### src/rtl/pulse_sched_fifo.sv
// pulse_sched_fifo: time-tagged pulse command queue releasing each command when cur_time reaches its trigger.
module pulse_sched_fifo #(
  parameter int PHASE_WIDTH    = 17,
  parameter int FREQ_WIDTH     = 9,
  parameter int AMP_WIDTH      = 16,
  parameter int ENV_WORD_WIDTH = 24,
  parameter int CFG_WIDTH      = 4,
  parameter int TIME_WIDTH     = 32,
  parameter int FIFO_DEPTH     = 8
) (
  input  logic                          clk,
  input  logic                          reset,
  input  logic                          cstrobe_in,
  input  logic [PHASE_WIDTH-1:0]        phase_in,
  input  logic [FREQ_WIDTH-1:0]         freq_in,
  input  logic [AMP_WIDTH-1:0]          amp_in,
  input  logic [ENV_WORD_WIDTH-1:0]     env_word_in,
  input  logic [CFG_WIDTH-1:0]          cfg_in,
  input  logic [TIME_WIDTH-1:0]         trig_time_in,
  input  logic [TIME_WIDTH-1:0]         cur_time,
  input  logic                          flush,
  output logic [PHASE_WIDTH-1:0]        phase,
  output logic [FREQ_WIDTH-1:0]         freq,
  output logic [AMP_WIDTH-1:0]          amp,
  output logic [ENV_WORD_WIDTH-1:0]     env_word,
  output logic [CFG_WIDTH-1:0]          cfg,
  output logic                          cstrobe,
  output logic [$clog2(FIFO_DEPTH):0]   count,
  output logic                          full,
  output logic                          empty,
  output logic                          overflow_err,
  output logic                          late_err
);
  localparam int AW = $clog2(FIFO_DEPTH);
  localparam int PW = ENV_WORD_WIDTH + PHASE_WIDTH + FREQ_WIDTH + AMP_WIDTH + CFG_WIDTH;
  localparam int EW = TIME_WIDTH + PW;
  logic [EW-1:0]         r_mem [FIFO_DEPTH];
  logic [AW-1:0]         r_wptr, r_rptr;
  logic [EW-1:0]         w_head;
  logic [TIME_WIDTH-1:0] w_wait, w_lead;
  logic                  w_pop, w_push, w_drop;
  assign w_head = r_mem[r_rptr];
  // Sign bit of the modular difference gives a wrap-safe half-range compare
  assign w_wait = cur_time - w_head[EW-1 -: TIME_WIDTH];
  assign w_lead = trig_time_in - cur_time;
  assign w_pop  = !flush && !empty && !w_wait[TIME_WIDTH-1];
  assign w_push = cstrobe_in && !flush && (!full || w_pop);
  assign w_drop = cstrobe_in && !flush && full && !w_pop;
  assign full   = count == (AW+1)'(FIFO_DEPTH);
  assign empty  = count == '0;
  always_ff @(posedge clk)
    if (w_push) r_mem[r_wptr] <= {trig_time_in, env_word_in, phase_in, freq_in, amp_in, cfg_in};
  always_ff @(posedge clk or posedge reset)
    if (reset) begin
      r_wptr       <= '0;
      r_rptr       <= '0;
      count        <= '0;
      cstrobe      <= 1'b0;
      overflow_err <= 1'b0;
      late_err     <= 1'b0;
      {env_word, phase, freq, amp, cfg} <= '0;
    end else if (flush) begin
      r_wptr       <= '0;
      r_rptr       <= '0;
      count        <= '0;
      cstrobe      <= 1'b0;
      overflow_err <= 1'b0;
      late_err     <= 1'b0;
    end else begin
      cstrobe <= w_pop;
      count   <= count + (AW+1)'(w_push) - (AW+1)'(w_pop);
      if (w_push) r_wptr <= r_wptr + 1'b1;
      if (w_pop) begin
        r_rptr <= r_rptr + 1'b1;
        {env_word, phase, freq, amp, cfg} <= w_head[PW-1:0];
      end
      if (w_drop) overflow_err <= 1'b1;
      if (w_push && w_lead[TIME_WIDTH-1]) late_err <= 1'b1;
    end
endmodule

### config.mk
export PLATFORM = ihp-sg13g2
export DESIGN_NAME = pulse_sched_fifo
export DESIGN_NICKNAME = d
export VERILOG_FILES = /design/src/rtl/pulse_sched_fifo.sv
export SDC_FILE = /design/constraint.sdc
export NUM_CORES = 1
export LEC_CHECK = 0
export ABC_AREA = 1
export CAP_MARGIN = 20
export CORE_MARGIN = 22
export CORE_UTILIZATION = 35
export DETAILED_ROUTE_END_ITERATION = 8
export DONT_BUFFER_PORTS = 1
export PLACE_DENSITY = 0.46
export REMOVE_ABC_BUFFERS = 1
export SYNTH_ARGS = -nofsm -noshare
export SYNTH_HDL_FRONTEND = slang
export SYNTH_SLANG_ARGS = --single-unit
### constraint.sdc
create_clock -name clk -period 6.75 [get_ports clk]
set_input_delay 0.675 -clock clk [delete_from_list [all_inputs] [get_ports clk]]
set_output_delay 0.675 -clock clk [all_outputs]
set_load 0.03 [all_outputs]
=== Word-level counts from Yosys, hierarchy flattened ===
Memories as Yosys holds them, arrays and structs flattened.
Cells that the tools add are included.

* Add/subtract/negate cells: 6
* Eq/ne operators: 1
* Multiplexer cells: 12
* Bitwise logic cells: 1
* Reduce and logical (&&, ||, !) cells: 19

{| class="wikitable"
|+ Operator list
! cell !! number
|-
| $sub 32x32->32 || 2
|-
| $mux 3 || 4
|-
| $reduce_bool 2->1 || 4
|-
| $logic_and 1x1->1 || 7
|-
| $mux 1 || 7
|-
| $add 3x1->3 const B || 2
|-
| $logic_not 1->1 || 5
|-
| $add 4x1->4 || 1
|-
| $eq 4x4->1 const B || 1
|-
| $logic_not 4->1 || 1
|-
| $mux 4 || 1
|-
| $sub 4x1->4 || 1
|-
| $reduce_and 2->1 || 1
|-
| $logic_or 1x1->1 || 1
|-
| $not 1->1 || 1
|}

* Register bits: 83
* Bits in writable memories: 816
* Output and inout bits: 79
* Logic and storage cells: 51
* Memories kept: 1

{| class="wikitable"
|+ Memories
! name !! depth !! width !! read ports !! clocked after memory_dff !! wr ports !! RTL line !! text
|-
| r_mem || 8 || 102 || 1 || 0 || 1 || 37 || <nowiki>logic [EW-1:0] r_mem [FIFO_DEPTH];</nowiki>
|}

=== Longest topological paths before layout ===
Gate-level depths: netlist of the first run.

* Word-level depth: 9
* Mapped depth: 36
* Gate-level depth less buffers: 30

=== Worst setup path before layout of the first run ===
OpenSTA, ideal clock, no wires.

* Kind: reg2reg
* From: register r_rptr[2]
* To: memory r_mem[1][10] (netlist name)
* Arrival: 2301 ps
* Required time: 6623 ps
* Path slack: 4321 ps
* Stages on the path, launching flop included: 32
* Period minus slack after synthesis: 2429 ps
* Cell sequence: dfrbpq_1 > buf_8 > inv_8 > buf_16 > buf_16 > buf_16 > buf_16 > nand3_1 > a21oi_1 > nand2b_2 > xnor2_1 > nor2_2 > nand3_1 > nor2_2 > nand2_2 > nor2_1 > nand2_2 > nand2_2 > nand2_2 > nand2_2 > nand2_2 > buf_8 > nand2_2 > nand2_2 > nor2_2 > inv_4 > nor2_2 > nand2_2 > buf_8 > buf_16 > buf_16 > o21ai_1

* Longest elaborated chain between the ends: 8

{| class="wikitable"
|+ RTL lines
! element !! RTL line !! text
|-
| from (decl) || 38 || <nowiki>logic [AW-1:0] r_wptr, r_rptr;</nowiki>
|-
| from (signal assigned) || 74 || <nowiki>r_rptr <= r_rptr + 1'b1;</nowiki>
|-
| $mem_v2 8x102 || -- ||
|-
| $sub 32x32->32 || 44 || <nowiki>assign w_wait = cur_time - w_head[EW-1 -: TIME_WIDTH];</nowiki>
|-
| $logic_not 1->1 || 46 || <nowiki>assign w_pop = !flush && !empty && !w_wait[TIME_WIDTH-1];</nowiki>
|-
| $logic_and 1x1->1 || 46 ||
|-
| $logic_or 1x1->1 || 47 || <nowiki>assign w_push = cstrobe_in && !flush && (!full || w_pop);</nowiki>
|-
| $logic_and 1x1->1 || 47 ||
|-
| $mux 1 || 52 || <nowiki>if (w_push) r_mem[r_wptr] <= {trig_time_in, env_word_in, phase_in, freq_in, amp_in, cfg_in};</nowiki>
|-
| $mux 1 (implied by the code) || 52 ||
|-
| to (decl) || 37 ||
|}

Every way passes these cells.

=== Worst setup path after layout of the first run ===
* From: register r_rptr[1]
* To: memory r_mem[0][9] (netlist name)

Same word-level chain as after synthesis.

==> results of run 1 <==
==> power groups by stage <==
| stage | logic, mW | registers (mW) | clock network, mW |
|---|---|---|---|
| floorplan | 2.21 | 9.59 | 0 |
| CTS | 3.15 | 9.69 | 5.73 |
| finish | 3.08 | 9.66 | 5.65 |
| global placement | 3.12 | 9.73 | 0 |
| detailed placement | 3.13 | 9.74 | 0 |
| global route | 3.56 | 9.78 | 5.93 |
==> final timing paths <==
kind / startpoint / depth (start not counted) / slack (ps) / endpoint
worst max-delay path: r_rptr[1] / 32 / 2190 / r_mem[0][9]
worst min-delay path: r_mem[6][7] / 2 / 280 / r_mem[6][7]
worst max register to register: r_rptr[1] / 32 / 2190 / r_mem[0][9]
worst min register to register: r_mem[6][7] / 2 / 280 / r_mem[6][7]
max in group asynchronous: reset / 5 / 5110 / phase[9]
min in group asynchronous: reset / 1 / 470 / freq[8]
==> worst reg2reg max path, delay by kind of cell (launching register included) <==
kind            cells  stage delay [ps]
flops               1              200
buf+inv             8             1800
simple gates       21             2160
compound gates      3              300
==> routing by layer <==
layer   vias up  global-route usage (%)
Metal1    18200                       -
Metal2    15300                    17.6
Metal3      185                    14.2
Metal4        0                       0
Metal5        -                       0
==> through the flow <==
step	total power, mW	TNS [ps]	setup WS, ps	hold slack, ps	util [%]
final	18.4	0	2190	283	40.1
after global routing	19.3	0	1570	223	40.1
after CTS	18.6	0	1950	220	40.1
after detailed placement	12.9	0	1990	278	36.6
after global placement	12.9	0	2040	275	36.6
after floorplan	11.8	-3834470	-6560	266	-
==> layout make-up <==
class                      instances  area share (%)
tie                              816            6.37
timing repair buffer             528            4.14
inverter                         380            2.30
sequential                       899            47.4
clock buffer                     178            8.69
multi-input combinational       3212            31.1
==> registers in the layout (all words and copies together) (netlist names) <==
| name | cells |
|---|---|
| amp | 16 |
| cfg | 4 |
| count | 4 |
| cstrobe | 1 |
| env_word | 24 |
| freq | 9 |
| late_err | 1 |
| overflow_err | 1 |
| phase | 17 |
| r_mem | 816 |
| r_rptr | 3 |
| r_wptr | 3 |
==> synthesized netlist by cell type (17+ instances only) <==
cell and n:
sg13g2_a21o_1 53, sg13g2_a21oi_1 297, sg13g2_a22oi_1 33, sg13g2_buf_1 116
sg13g2_buf_16 72, sg13g2_buf_2 27, sg13g2_buf_4 105, sg13g2_buf_8 28
sg13g2_dfrbpq_1 899, sg13g2_inv_1 375, sg13g2_mux2_1 49, sg13g2_nand2_1 778
sg13g2_nand2_2 197, sg13g2_nand2b_1 248, sg13g2_nand3_1 137, sg13g2_nor2_1 140
sg13g2_nor2_2 17, sg13g2_o21ai_1 1155
==> cells by family (layout without fill, tap and decap cells) <==
| group | count (synthesis) | after routing | synth area share (%) |
|---|---|---|---|
| flops | 899 | 899 | 53.9 |
| mux | 49 | 49 | 1.09 |
| buf+inv | 728 | 1086 | 10.6 |
| simple gates | 1591 | 1591 | 16.3 |
| xor+xnor | 11 | 11 | 0.196 |
| compound gates | 1561 | 1561 | 17.8 |
| other cells | 1 | 816 | 0.00889 |
==> insert_results.sql, run 1 <==
INSERT INTO impl_metrics (metric_group, metric, value, unit) VALUES
('route', 'post-route-drc-count', '0', ''),
('outcome', 'violations', 'max-fanout violations', ''),
('floorplan', 'taps', '0', ''),
('flow_run', 'cap_viol_max_count', '0', ''),
('cells_and_area', 'n_antenna_cell', '0', ''),
('floorplan', 'start_util', '35.2', '%'),
('placed_design', 'post_dp_cell_area', '84900', 'sq um'),
('worst_setup_path', 'slowest_stage', 'sg13g2_nand3_1', ''),
('timing', 'final-max-slew-violation-count', '0', ''),
('cells_and_area', 'share_of_cells_above_drive_strength_1', '7.07', '%'),
('cells_and_area', 'layout_commonest_cell', 'sg13g2_o21ai_1', ''),
('placed_design', 'place.port_buffers', '0', ''),
('clock_tree', 'clockBufferDepth', '4', ''),
('route', 'drt-initial-drc-count', '1053', ''),
('cells_and_area', 'regArea', '44000', 'sq um'),
('worst_setup_path', 'worst_path_dominant_cell_family', 'simple AND/OR/NAND/NOR gates', ''),
('power', 'clockPowerShare', '30.7', '%'),
('placed_design', 'hpwlAfterDp', '131000', 'um'),
('timing', 'final.min_clock_period', '4560', 'ps'),
('worst_setup_path', 'path_common_cell', 'sg13g2_nand2_1', ''),
('worst_setup_path', 'slowest_stage_delay_cp', '590', 'ps'),
('floorplan', 'core.rowCount', '127', ''),
('route', 'metal2_length', '87100', 'um'),
('hold_path', 'worst_hold_path_type', 'reg2reg', ''),
('clock_tree', 'tritoncts', 'built', ''),
('floorplan', 'die_h', '527', 'um'),
('power', 'int_power', '14.0', 'mW'),
('worst_setup_path', 'worst-setup-path-type', 'reg2reg', ''),
('floorplan', 'die_w', '527', 'um'),
('grt', 'number_of_antenna_violations_at_the_first_check_in_global_routing', '0', ''),
('worst_setup_path', 'arrival', '4850', 'ps'),
('route', 'detail_route.first_pass.iterations', '4', ''),
('power', 'p_per_area', '198', 'nW/um^2'),
('route', 'route.final.wire_length', '172000', 'um'),
('grt', 'groute.usage.overall', '7.88', '%'),
('timing', 'report.final.setup_viol', '0', ''),
('route', 'post_drt_via_cell_ratio', '5.60', ''),
('clock_tree', 'post_cts.resized_instances', '0', ''),
('clock_tree', 'worst_setup_hold_path_clk_slew', '20', 'ps'),
('route', 'postRouteAntennaNets', '0', ''),
('synth', 'ys_types', '35', ''),
('synth', 'post_synth_main_area_contributors', 'sg13g2_dfrbpq_1 (54%), sg13g2_o21ai_1 (13%), sg13g2_nand2_1 (6.9%)', ''),
('synth', 'synth_largest_area_cell', 'sg13g2_dfrbpq_1', ''),
('clock_tree', 'clk_root_buffer_cell', 'sg13g2_buf_16', ''),
('synth', 'synthesis.area_per_instance', '16.9', 'sq um'),
('outcome', 'status', 'finished with violations', ''),
('power', 'total_switching_power', '4.36', 'mW'),
('timing', 'pins_over_their_fanout_limit', '1', ''),
('synth', 'synth_top_flop_cell', 'sg13g2_dfrbpq_1', ''),
('route', 'detailroute.wirelength.metal3', '83600', 'um'),
('cells_and_area', 'mostFrequentLayoutCells', 'sg13g2_o21ai_1 (1155), sg13g2_dfrbpq_1 (899), sg13g2_tiehi (816)', ''),
('cells_and_area', 'layout.filler_cells', '14500', ''),
('worst_setup_path', 'crit_buf_inv', '8', ''),
('power', 'net_switching_share_of_the_total_power', '23.7', '%'),
('power', 'p_leak', '9120', 'nW'),
('floorplan', 'fp.dieArea', '278000', 'sq um'),
('synth', 'yosysWarningCount', '1', ''),
('clock_tree', 'post-cts-setup-buffer-count', '0', ''),
('timing', 'timing.fmax', '219', 'MHz'),
('timing', 'skew', '9.81', 'ps'),
('power', 'combinationalPowerShare', '16.8', '%'),
('timing', 'hold_viol_final', '0', ''),
('synth', 'synth_seq_area_share', '53.9', '%'),
('synth', 'post_synth_inst_count', '4840', ''),
('clock_tree', 'numCtsBuffers', '162', ''),
('cells_and_area', 'layout.cell_area.non_filler', '92900', 'sq um'),
('placed_design', 'placed_cells', '5835', ''),
('route', 'topRoutingLayerUsed', 'Metal4', ''),
('timing', 'min_period_over_period', '67.6', '%'),
('synth', 'synth_seq_cells', '899', ''),
('grt', 'first_global_vias', '35100', '');
Note: power is estimated with default switching activity, not from simulation.
==> run 2, diff against run 1 <==
Settings changed: ABC_AREA 1 to 0, PLACE_DENSITY 0.46 to 0.48.
Clock period 6.75 ns to 3.7 ns, I/O delays scaled along.
==> run 2 against run 1 <==
The flow still finishes with violations (max-fanout violations). Synthesized cell count fell by 39%. Global-route usage down 0.58 points. Clock-buffer cell count is the same. Critical path type unchanged. Largest cell class unchanged.
==> insert_results.sql, run 2 <==
INSERT INTO impl_metrics (metric_group, metric, value, unit) VALUES
('outcome', 'status', 'finished with violations', ''),
('outcome', 'violations', 'max-fanout violations', ''),
('cells_and_area', 'layout_commonest_cell', 'sg13g2_dfrbpq_1', ''),
('cells_and_area', 'areaGrowthSynthToFinish', '19.1', '%'),
('worst_setup_path', 'arrival', '3710', 'ps'),
('route', 'detail_route.wl_per_cell', '37.3', 'um'),
('power', 'worst_voltage_drop_across_the_vdd_grid', '8.81', 'mV'),
('timing', 'pins_over_their_fanout_limit', '1', ''),
('worst_setup_path', 'worst-setup-path-type', 'reg2reg', ''),
('cells_and_area', 'largest_reg_flops', '816', ''),
('floorplan', 'total_i_o_pin_count', '217', ''),
('hold_path', 'worst_hold_path_type', 'in2reg', ''),
('grt', 'grt_start_max_net_pins', '17', ''),
('placed_design', 'globalplace.congestion', '0.489', ''),
('synth', 'netlist_area', '78200', 'sq um'),
('power', 'p_per_area', '332', 'nW/um^2'),
('worst_setup_path', 'critical_path_required', '3990', 'ps'),
('timing', 'timing.fmax', '293', 'MHz'),
('synth', 'synth_seq_cells', '899', ''),
('worst_setup_path', 'r2r_cells', '16', ''),
('cells_and_area', 'finish.cell_count_without_fillers', '4111', ''),
('floorplan', 'taps', '0', ''),
('synth', 'synth_top_flop_cell', 'sg13g2_dfrbpq_1', ''),
('synth', 'post-synth-top-count-cell', 'sg13g2_dfrbpq_1', ''),
('clock_tree', 'cts.sink_count', '899', ''),
('placed_design', 'hpwlAfterDp', '108000', 'um'),
('floorplan', 'start_util', '35.3', '%'),
('timing', 'setup_total_negative_slack', '0', 'ps'),
('synth', 'synth_largest_area_cell', 'sg13g2_dfrbpq_1', ''),
('timing', 'final.min_clock_period', '3420', 'ps'),
('timing', 'tightestPinTransition', '547', 'ps'),
('clock_tree', 'numCtsBuffers', '162', ''),
('route', 'route.vias.total', '24000', ''),
('timing', 'final-max-slew-violation-count', '0', ''),
('cells_and_area', 'top_register', 'r_mem', ''),
('worst_setup_path', 'critPathLaunch', 'r_rptr[2]', ''),
('cells_and_area', 'share_of_cells_above_drive_strength_1', '7.81', '%'),
('route', 'post-route-drc-count', '0', ''),
('synth', 'netlist_top_cells_count', 'sg13g2_dfrbpq_1 (899), sg13g2_mux2_1 (876), sg13g2_mux4_1 (188)', ''),
('cells_and_area', 'final_net_count', '4235', ''),
('floorplan', 'die_h', '517', 'um'),
('synth', 'yosysWarningCount', '1', ''),
('grt', 'number_of_antenna_violations_at_the_first_check_in_global_routing', '1', ''),
('clock_tree', 'clk-insertion-delay-late', '410', 'ps'),
('timing', 'skew', '10.4', 'ps'),
('worst_setup_path', 'r2r-start', 'r_rptr[2]', ''),
('timing', 'report.final.setup_viol', '0', ''),
('clock_tree', 'worst_setup_hold_path_clk_slew', '20', 'ps'),
('worst_setup_path', 'worstSetupStartpointType', 'flip-flop', ''),
('worst_setup_path', 'rr_endpoint', 'r_mem[6][15]', ''),
('grt', 'global_route_wire_length_before_repair', '221000', 'um'),
('grt', 'overflow', '0', ''),
('placed_design', 'place.port_buffers', '0', ''),
('cells_and_area', 'layout.filler_cells', '12700', ''),
('flow_run', 'cap_viol_max_count', '0', ''),
('route', 'post_drt_via_cell_ratio', '5.85', ''),
('synth', 'post_synth_inst_count', '2939', ''),
('floorplan', 'design.core.area', '221000', 'sq um'),
('floorplan', 'fp.dieArea', '267000', 'sq um'),
('cells_and_area', 'mostFrequentLayoutCells', 'sg13g2_dfrbpq_1 (899), sg13g2_mux2_1 (876), sg13g2_tiehi (816)', ''),
('grt', 'groute.usage.overall', '7.30', '%'),
('clock_tree', 'tritoncts', 'built', ''),
('worst_setup_path', 'cp_max_fo', '8', ''),
('cells_and_area', 'n_antenna_cell', '0', ''),
('power', 'p_leak', '8720', 'nW'),
('worst_setup_path', 'end_kind', 'flip-flop', ''),
('floorplan', 'die_w', '517', 'um'),
('clock_tree', 'clk_root_buffer_cell', 'sg13g2_buf_16', ''),
('timing', 'setup_repair_after_global_routing_missed_its_margin', 'false', ''),
('clock_tree', 'cts-htree-levels', '5', ''),
('synth', 'post_synth_main_area_contributors', 'sg13g2_dfrbpq_1 (56%), sg13g2_mux2_1 (20%), sg13g2_mux4_1 (9.2%)', ''),
('route', 'detail_route.first_pass.iterations', '4', ''),
('placed_design', 'placed_cells', '3764', ''),
('clock_tree', 'clockBufferDepth', '4', ''),
('timing', 'slew-limit-headroom', '78.2', '%'),
('synth', 'ys_types', '37', ''),
('route', 'postRouteAntennaNets', '0', ''),
('route', 'route.final.wire_length', '154000', 'um'),
('timing', 'hold_viol_final', '0', ''),
('placed_design', 'post_dp_cell_area', '82300', 'sq um'),
('route', 'drt-initial-drc-count', '721', ''),
('cells_and_area', 'layout.cell_area.non_filler', '93100', 'sq um'),
('worst_setup_path', 'worst_setup_path_endpoint', 'r_mem[6][15]', ''),
('synth', 'synth_top_area_share', '56.3', '%'),
('grt', 'first_global_vias', '26800', ''),
('floorplan', 'core.rowCount', '124', ''),
('synth', 'synth_seq_area_share', '56.3', '%'),
('synth', 'synthesis.area_per_instance', '26.6', 'sq um'),
('timing', 'min_period_over_period', '92.4', '%'),
('worst_setup_path', 'reg2reg_slack', '280', 'ps');
run 2: timing repair:
action | in CTS | in global routing
setup buffers | 0 | 4
hold endpoints to repair | 600 | 60
hold buffers | 130 | 35
endpoints found under the setup margin | 0 | 237
resized for setup | 0 | 2
run 2: report_power, final:
group	internal (mW)	switching, mW	total (mW)
logic	2.15	1.64	3.80
registers	15.8	1.01	16.8
clock network	7.00	3.27	10.3
run 2: logic make-up (layout without fill, tap and decap cells):
family / after synthesis / count (layout) / share of synthesized area, %
muxes: 1068 / 1068 / 29.6
DFF: 899 / 899 / 56.3
and+or+nand+nor: 374 / 374 / 4.25
buffers and inverters: 346 / 703 / 6.65
AOI/OAI and AO/OA: 228 / 228 / 2.79
xor gates and xnor gates: 23 / 23 / 0.427
other: 1 / 816 / 0.00928
run 2: metrics by stage:
step	setup WS (ps)	total power, mW	util, %	hold WS [ps]
after floorplan	-8270	20.2	-	297
after global placement	141	20.6	37.2	308
after detailed placement	63.4	20.6	37.2	309
after CTS	73.3	31.1	41.8	0.0719
after global routing	2.42	32.0	42.1	-1.13
final	282	30.9	42.1	95.5
run 2: metal layers:
| layer | vias up | GRT usage, % | routed length (um) |
|---|---|---|---|
| Metal5 | - | 0 | 0 |
| Metal4 | 0 | 0 | 683 |
| Metal1 | 13000 | - | - |
| Metal2 | 10900 | 16.5 | 78000 |
| Metal3 | 91 | 13.0 | 74900 |
run 2: critical path, stage by stage (launching register included):
cell,delay [ps]
sg13g2_dfrbpq_1,250
sg13g2_buf_1,190
sg13g2_buf_2,190
sg13g2_mux2_1,190
sg13g2_o21ai_1,170
sg13g2_nor3_1,80
sg13g2_a221oi_1,190
sg13g2_a221oi_1,140
sg13g2_or4_1,300
sg13g2_a221oi_1,240
sg13g2_or4_1,160
sg13g2_and4_1,280
sg13g2_buf_1,150
sg13g2_or3_2,120
sg13g2_buf_4,120
sg13g2_buf_1,270
sg13g2_mux2_1,220
run 2: worst min-delay path by stage:
stage                          from           end  slack, ps  cells after the start
finish              trig_time_in[8]  r_mem[6][78]        100                      1
global route        trig_time_in[8]  r_mem[4][78]         -1                      1
CTS                 trig_time_in[5]  r_mem[5][75]       0.07                      1
detailed placement     r_mem[4][92]  r_mem[4][92]        310                      1
global placement       r_mem[4][28]  r_mem[4][28]        310                      1
floorplan              r_mem[5][92]  r_mem[5][92]        300                      1
run 2: cell type report:
class	count	area, sq um	area share [%]
clock buffer	178	8070	8.67
inverter	34	185	0.199
multi-input combinational	1693	29000	31.1
sequential	899	44000	47.3
tie	816	5920	6.36
timing repair buffer	491	5950	6.39
==> run 3, diff against run 2 <==
Settings changed: CORE_UTILIZATION 35 to 56, GPL_ROUTABILITY_DRIVEN set to 0, PLACE_DENSITY 0.48 to 0.74.
==> run 3 against run 2 <==
Clock skew increased by 4.9 ps. The flow still finishes with violations (max-fanout violations). Sequential share of layout area increased by 1.1 points. Fmax decreased by 3.2%. Flip-flop and latch count unchanged. Setup slack got worse by 110 ps. Total power decreased by 0.52%. Worst hold slack got worse by 9.1 ps. Non-clock buffer count decreased by 135. Wire length decreased by 9.0%. Core utilization increased by 24 points. Register-to-register slack got worse by 110 ps.
==> insert_results.sql, run 3 (same netlist as run 2, synthesis figures left out) <==
INSERT INTO impl_metrics (metric_group, metric, value, unit) VALUES
('placed_design', 'post-place-ws', '-176', 'ps'),
('power', 'net_switching_share_of_the_total_power', '19.0', '%'),
('timing', 'pins_over_their_fanout_limit', '1', ''),
('placed_design', 'post_dp_cell_area', '82200', 'sq um'),
('grt', 'groute.usage.overall', '10.2', '%'),
('hold_path', 'worst_hold_path_type', 'in2reg', ''),
('cells_and_area', 'share_of_cells_above_drive_strength_1', '7.75', '%'),
('grt', 'global_route_wire_length_before_repair', '211000', 'um'),
('timing', 'final_critical_path_setup_slack', '170', 'ps'),
('timing', 'final.min_clock_period', '3530', 'ps'),
('timing', 'setup_total_negative_slack', '0', 'ps'),
('power', 'clockPowerShare', '33.0', '%'),
('grt', 'overflow', '0', ''),
('worst_setup_path', 'critical_path_required', '3980', 'ps'),
('route', 'drt-initial-drc-count', '1165', ''),
('power', 'p_per_area', '338', 'nW/um^2'),
('grt', 'first_global_vias', '27200', ''),
('route', 'postRouteAntennaNets', '0', ''),
('timing', 'report.final.setup_viol', '0', ''),
('clock_tree', 'clockBufferDepth', '4', ''),
('route', 'detail_route.wl_per_cell', '35.1', 'um'),
('route', 'route.vias.total', '24800', ''),
('timing', 'setup_repair_after_global_routing_missed_its_margin', 'false', ''),
('worst_setup_path', 'end_kind', 'flip-flop', ''),
('placed_design', 'placed_cells', '3754', ''),
('route', 'route.final.wire_length', '140000', 'um'),
('grt', 'number_of_antenna_violations_at_the_first_check_in_global_routing', '1', ''),
('clock_tree', 'clk_root_buffer_cell', 'sg13g2_buf_16', ''),
('route', 'post-route-drc-count', '0', ''),
('power', 'combinationalPowerShare', '12.1', '%'),
('timing', 'slew-limit-headroom', '82.7', '%'),
('timing', 'min_period_over_period', '95.4', '%'),
('cells_and_area', 'finish.cell_count_without_fillers', '3976', ''),
('clock_tree', 'cts-htree-levels', '5', ''),
('timing', 'final-max-slew-violation-count', '0', ''),
('power', 'p_leak', '3720', 'nW'),
('route', 'post_drt_via_cell_ratio', '6.24', ''),
('floorplan', 'die_h', '418', 'um'),
('worst_setup_path', 'worst-setup-path-type', 'reg2reg', ''),
('floorplan', 'taps', '0', ''),
('cells_and_area', 'multiInputGateArea', '29000', 'sq um'),
('clock_tree', 'worst_setup_hold_path_clk_slew', '30', 'ps'),
('grt', 'grt_start_max_net_pins', '17', ''),
('power', 'total_switching_power', '5.84', 'mW'),
('timing', 'hold_viol_final', '0', ''),
('cells_and_area', 'layout.filler_cells', '5792', ''),
('worst_setup_path', 'crit_buf_inv', '5', ''),
('worst_setup_path', 'worstSetupStartpointType', 'flip-flop', ''),
('cells_and_area', 'layout.cell_area.non_filler', '91000', 'sq um'),
('power', 'int_power', '24.9', 'mW'),
('cells_and_area', 'regArea', '44000', 'sq um'),
('floorplan', 'start_util', '56.5', '%'),
('worst_setup_path', 'slowest_stage_delay_cp', '320', 'ps'),
('cells_and_area', 'mostFrequentLayoutCells', 'sg13g2_dfrbpq_1 (898), sg13g2_mux2_1 (876), sg13g2_tiehi (816)', ''),
('clock_tree', 'clk-insertion-delay-late', '410', 'ps'),
('timing', 'timing.fmax', '283', 'MHz'),
('floorplan', 'fp.dieArea', '175000', 'sq um'),
('clock_tree', 'numCtsBuffers', '162', ''),
('route', 'detail_route.first_pass.iterations', '4', ''),
('floorplan', 'die_w', '418', 'um'),
('cells_and_area', 'final_net_count', '4100', ''),
('timing', 'tightestPinTransition', '433', 'ps'),
('floorplan', 'core.rowCount', '98', ''),
('power', 'seq_power_share', '54.9', '%'),
('worst_setup_path', 'cp_max_fo', '8', ''),
('cells_and_area', 'areaGrowthSynthToFinish', '16.3', '%'),
('outcome', 'status', 'finished with violations', ''),
('cells_and_area', 'top_register', 'r_mem', ''),
('worst_setup_path', 'arrival', '3810', 'ps'),
('timing', 'skew', '15.3', 'ps'),
('floorplan', 'design.core.area', '138000', 'sq um'),
('worst_setup_path', 'worst_path_dominant_cell_family', 'buffers and inverters', ''),
('worst_setup_path', 'crit_chain', 'buf_4 > buf_1 > mux4_1 > mux2_1 > a21oi_2 > o21ai_1 > a221oi_1 > nand4_1 > buf_4 > a221oi_1 > or4_1 > and4_1 > or3_2 > buf_2 > buf_1 > mux2_1', ''),
('placed_design', 'place.port_buffers', '0', ''),
('flow_run', 'cap_viol_max_count', '0', ''),
('cells_and_area', 'largest_reg_flops', '816', ''),
('cells_and_area', 'n_antenna_cell', '0', ''),
('floorplan', 'total_i_o_pin_count', '217', ''),
('worst_setup_path', 'slowest_stage', 'sg13g2_dfrbpq_1', ''),
('power', 'worst_voltage_drop_across_the_vdd_grid', '12.5', 'mV'),
('clock_tree', 'tritoncts', 'built', ''),
('placed_design', 'hpwlAfterDp', '103000', 'um'),
('cells_and_area', 'layout_commonest_cell', 'sg13g2_dfrbpq_1', ''),
('clock_tree', 'cts.sink_count', '899', ''),
('outcome', 'violations', 'max-fanout violations', '');
[run 3: cell types whose count changed in the layout (fill, tap and decap cells not counted), sizes merged]
cell,delta
buf,-10
dlygate4sd3,-125
[run 3: per-stage QoR]
stage | utilization [%] | hold slack [ps] | total power [mW]
2_1_floorplan | - | 297 | 20.2
3_3_place_gp | 59.4 | 308 | 20.4
3_5_place_dp | 59.4 | 309 | 20.6
4_1_cts | 65.3 | 3.00 | 30.8
5_1_grt | 65.8 | 0.766 | 31.7
6_report | 65.8 | 86.4 | 30.7
[run 3: final cells by class]
type | count | share of cell area [%]
Tie cell | 816 | 6.51
Sequential cell | 899 | 48.4
Clock buffer | 178 | 8.88
Timing Repair Buffer | 356 | 4.14
Inverter | 34 | 0.203
Multi-Input combinational cell | 1693 | 31.9
[run 3: final timing paths]
path,startpoint,endpoint,slack (ps),depth (start not counted)
setup / recovery,r_rptr[1],r_mem[6][38],170,16
hold / removal,cstrobe_in,count[3],90,2
setup reg to reg,r_rptr[1],r_mem[6][38],170,16
hold reg to reg,r_mem[7][60],r_mem[7][60],310,1
max in group asynchronous,reset,phase[2],2280,8
min in group asynchronous,reset,env_word[1],200,1
[run 3: power by group through the flow]
stage	Combinational, mW	Clock [mW]	Sequential [mW]
after floorplan	3.41	0	16.8
after global placement	3.51	0	16.9
after detailed placement	3.61	0	17.0
after CTS	3.66	10.2	16.9
after global routing	4.06	10.5	17.1
final	3.71	10.2	16.9
[run 3: repair_timing]
action,4_1_cts,5_1_grt
hold buffers,2,38
setup buffers,0,4
gates resized for setup,7,14
setup endpoints to repair,50,580
endpoints found under the hold margin,7,211
pin swaps,0,2
[run 3: layer usage]
layer / vias to the layer above / track usage, % / wire (um) / share of wire, %
Metal1: 12800 / - / - / -
Metal2: 11700 / 25.6 / 77000 / 55
Metal3: 365 / 15.9 / 60100 / 43
Metal4: 2 / 0.179 / 2590 / 1.9
Metal5: - / 0 / 6 / 0.0043
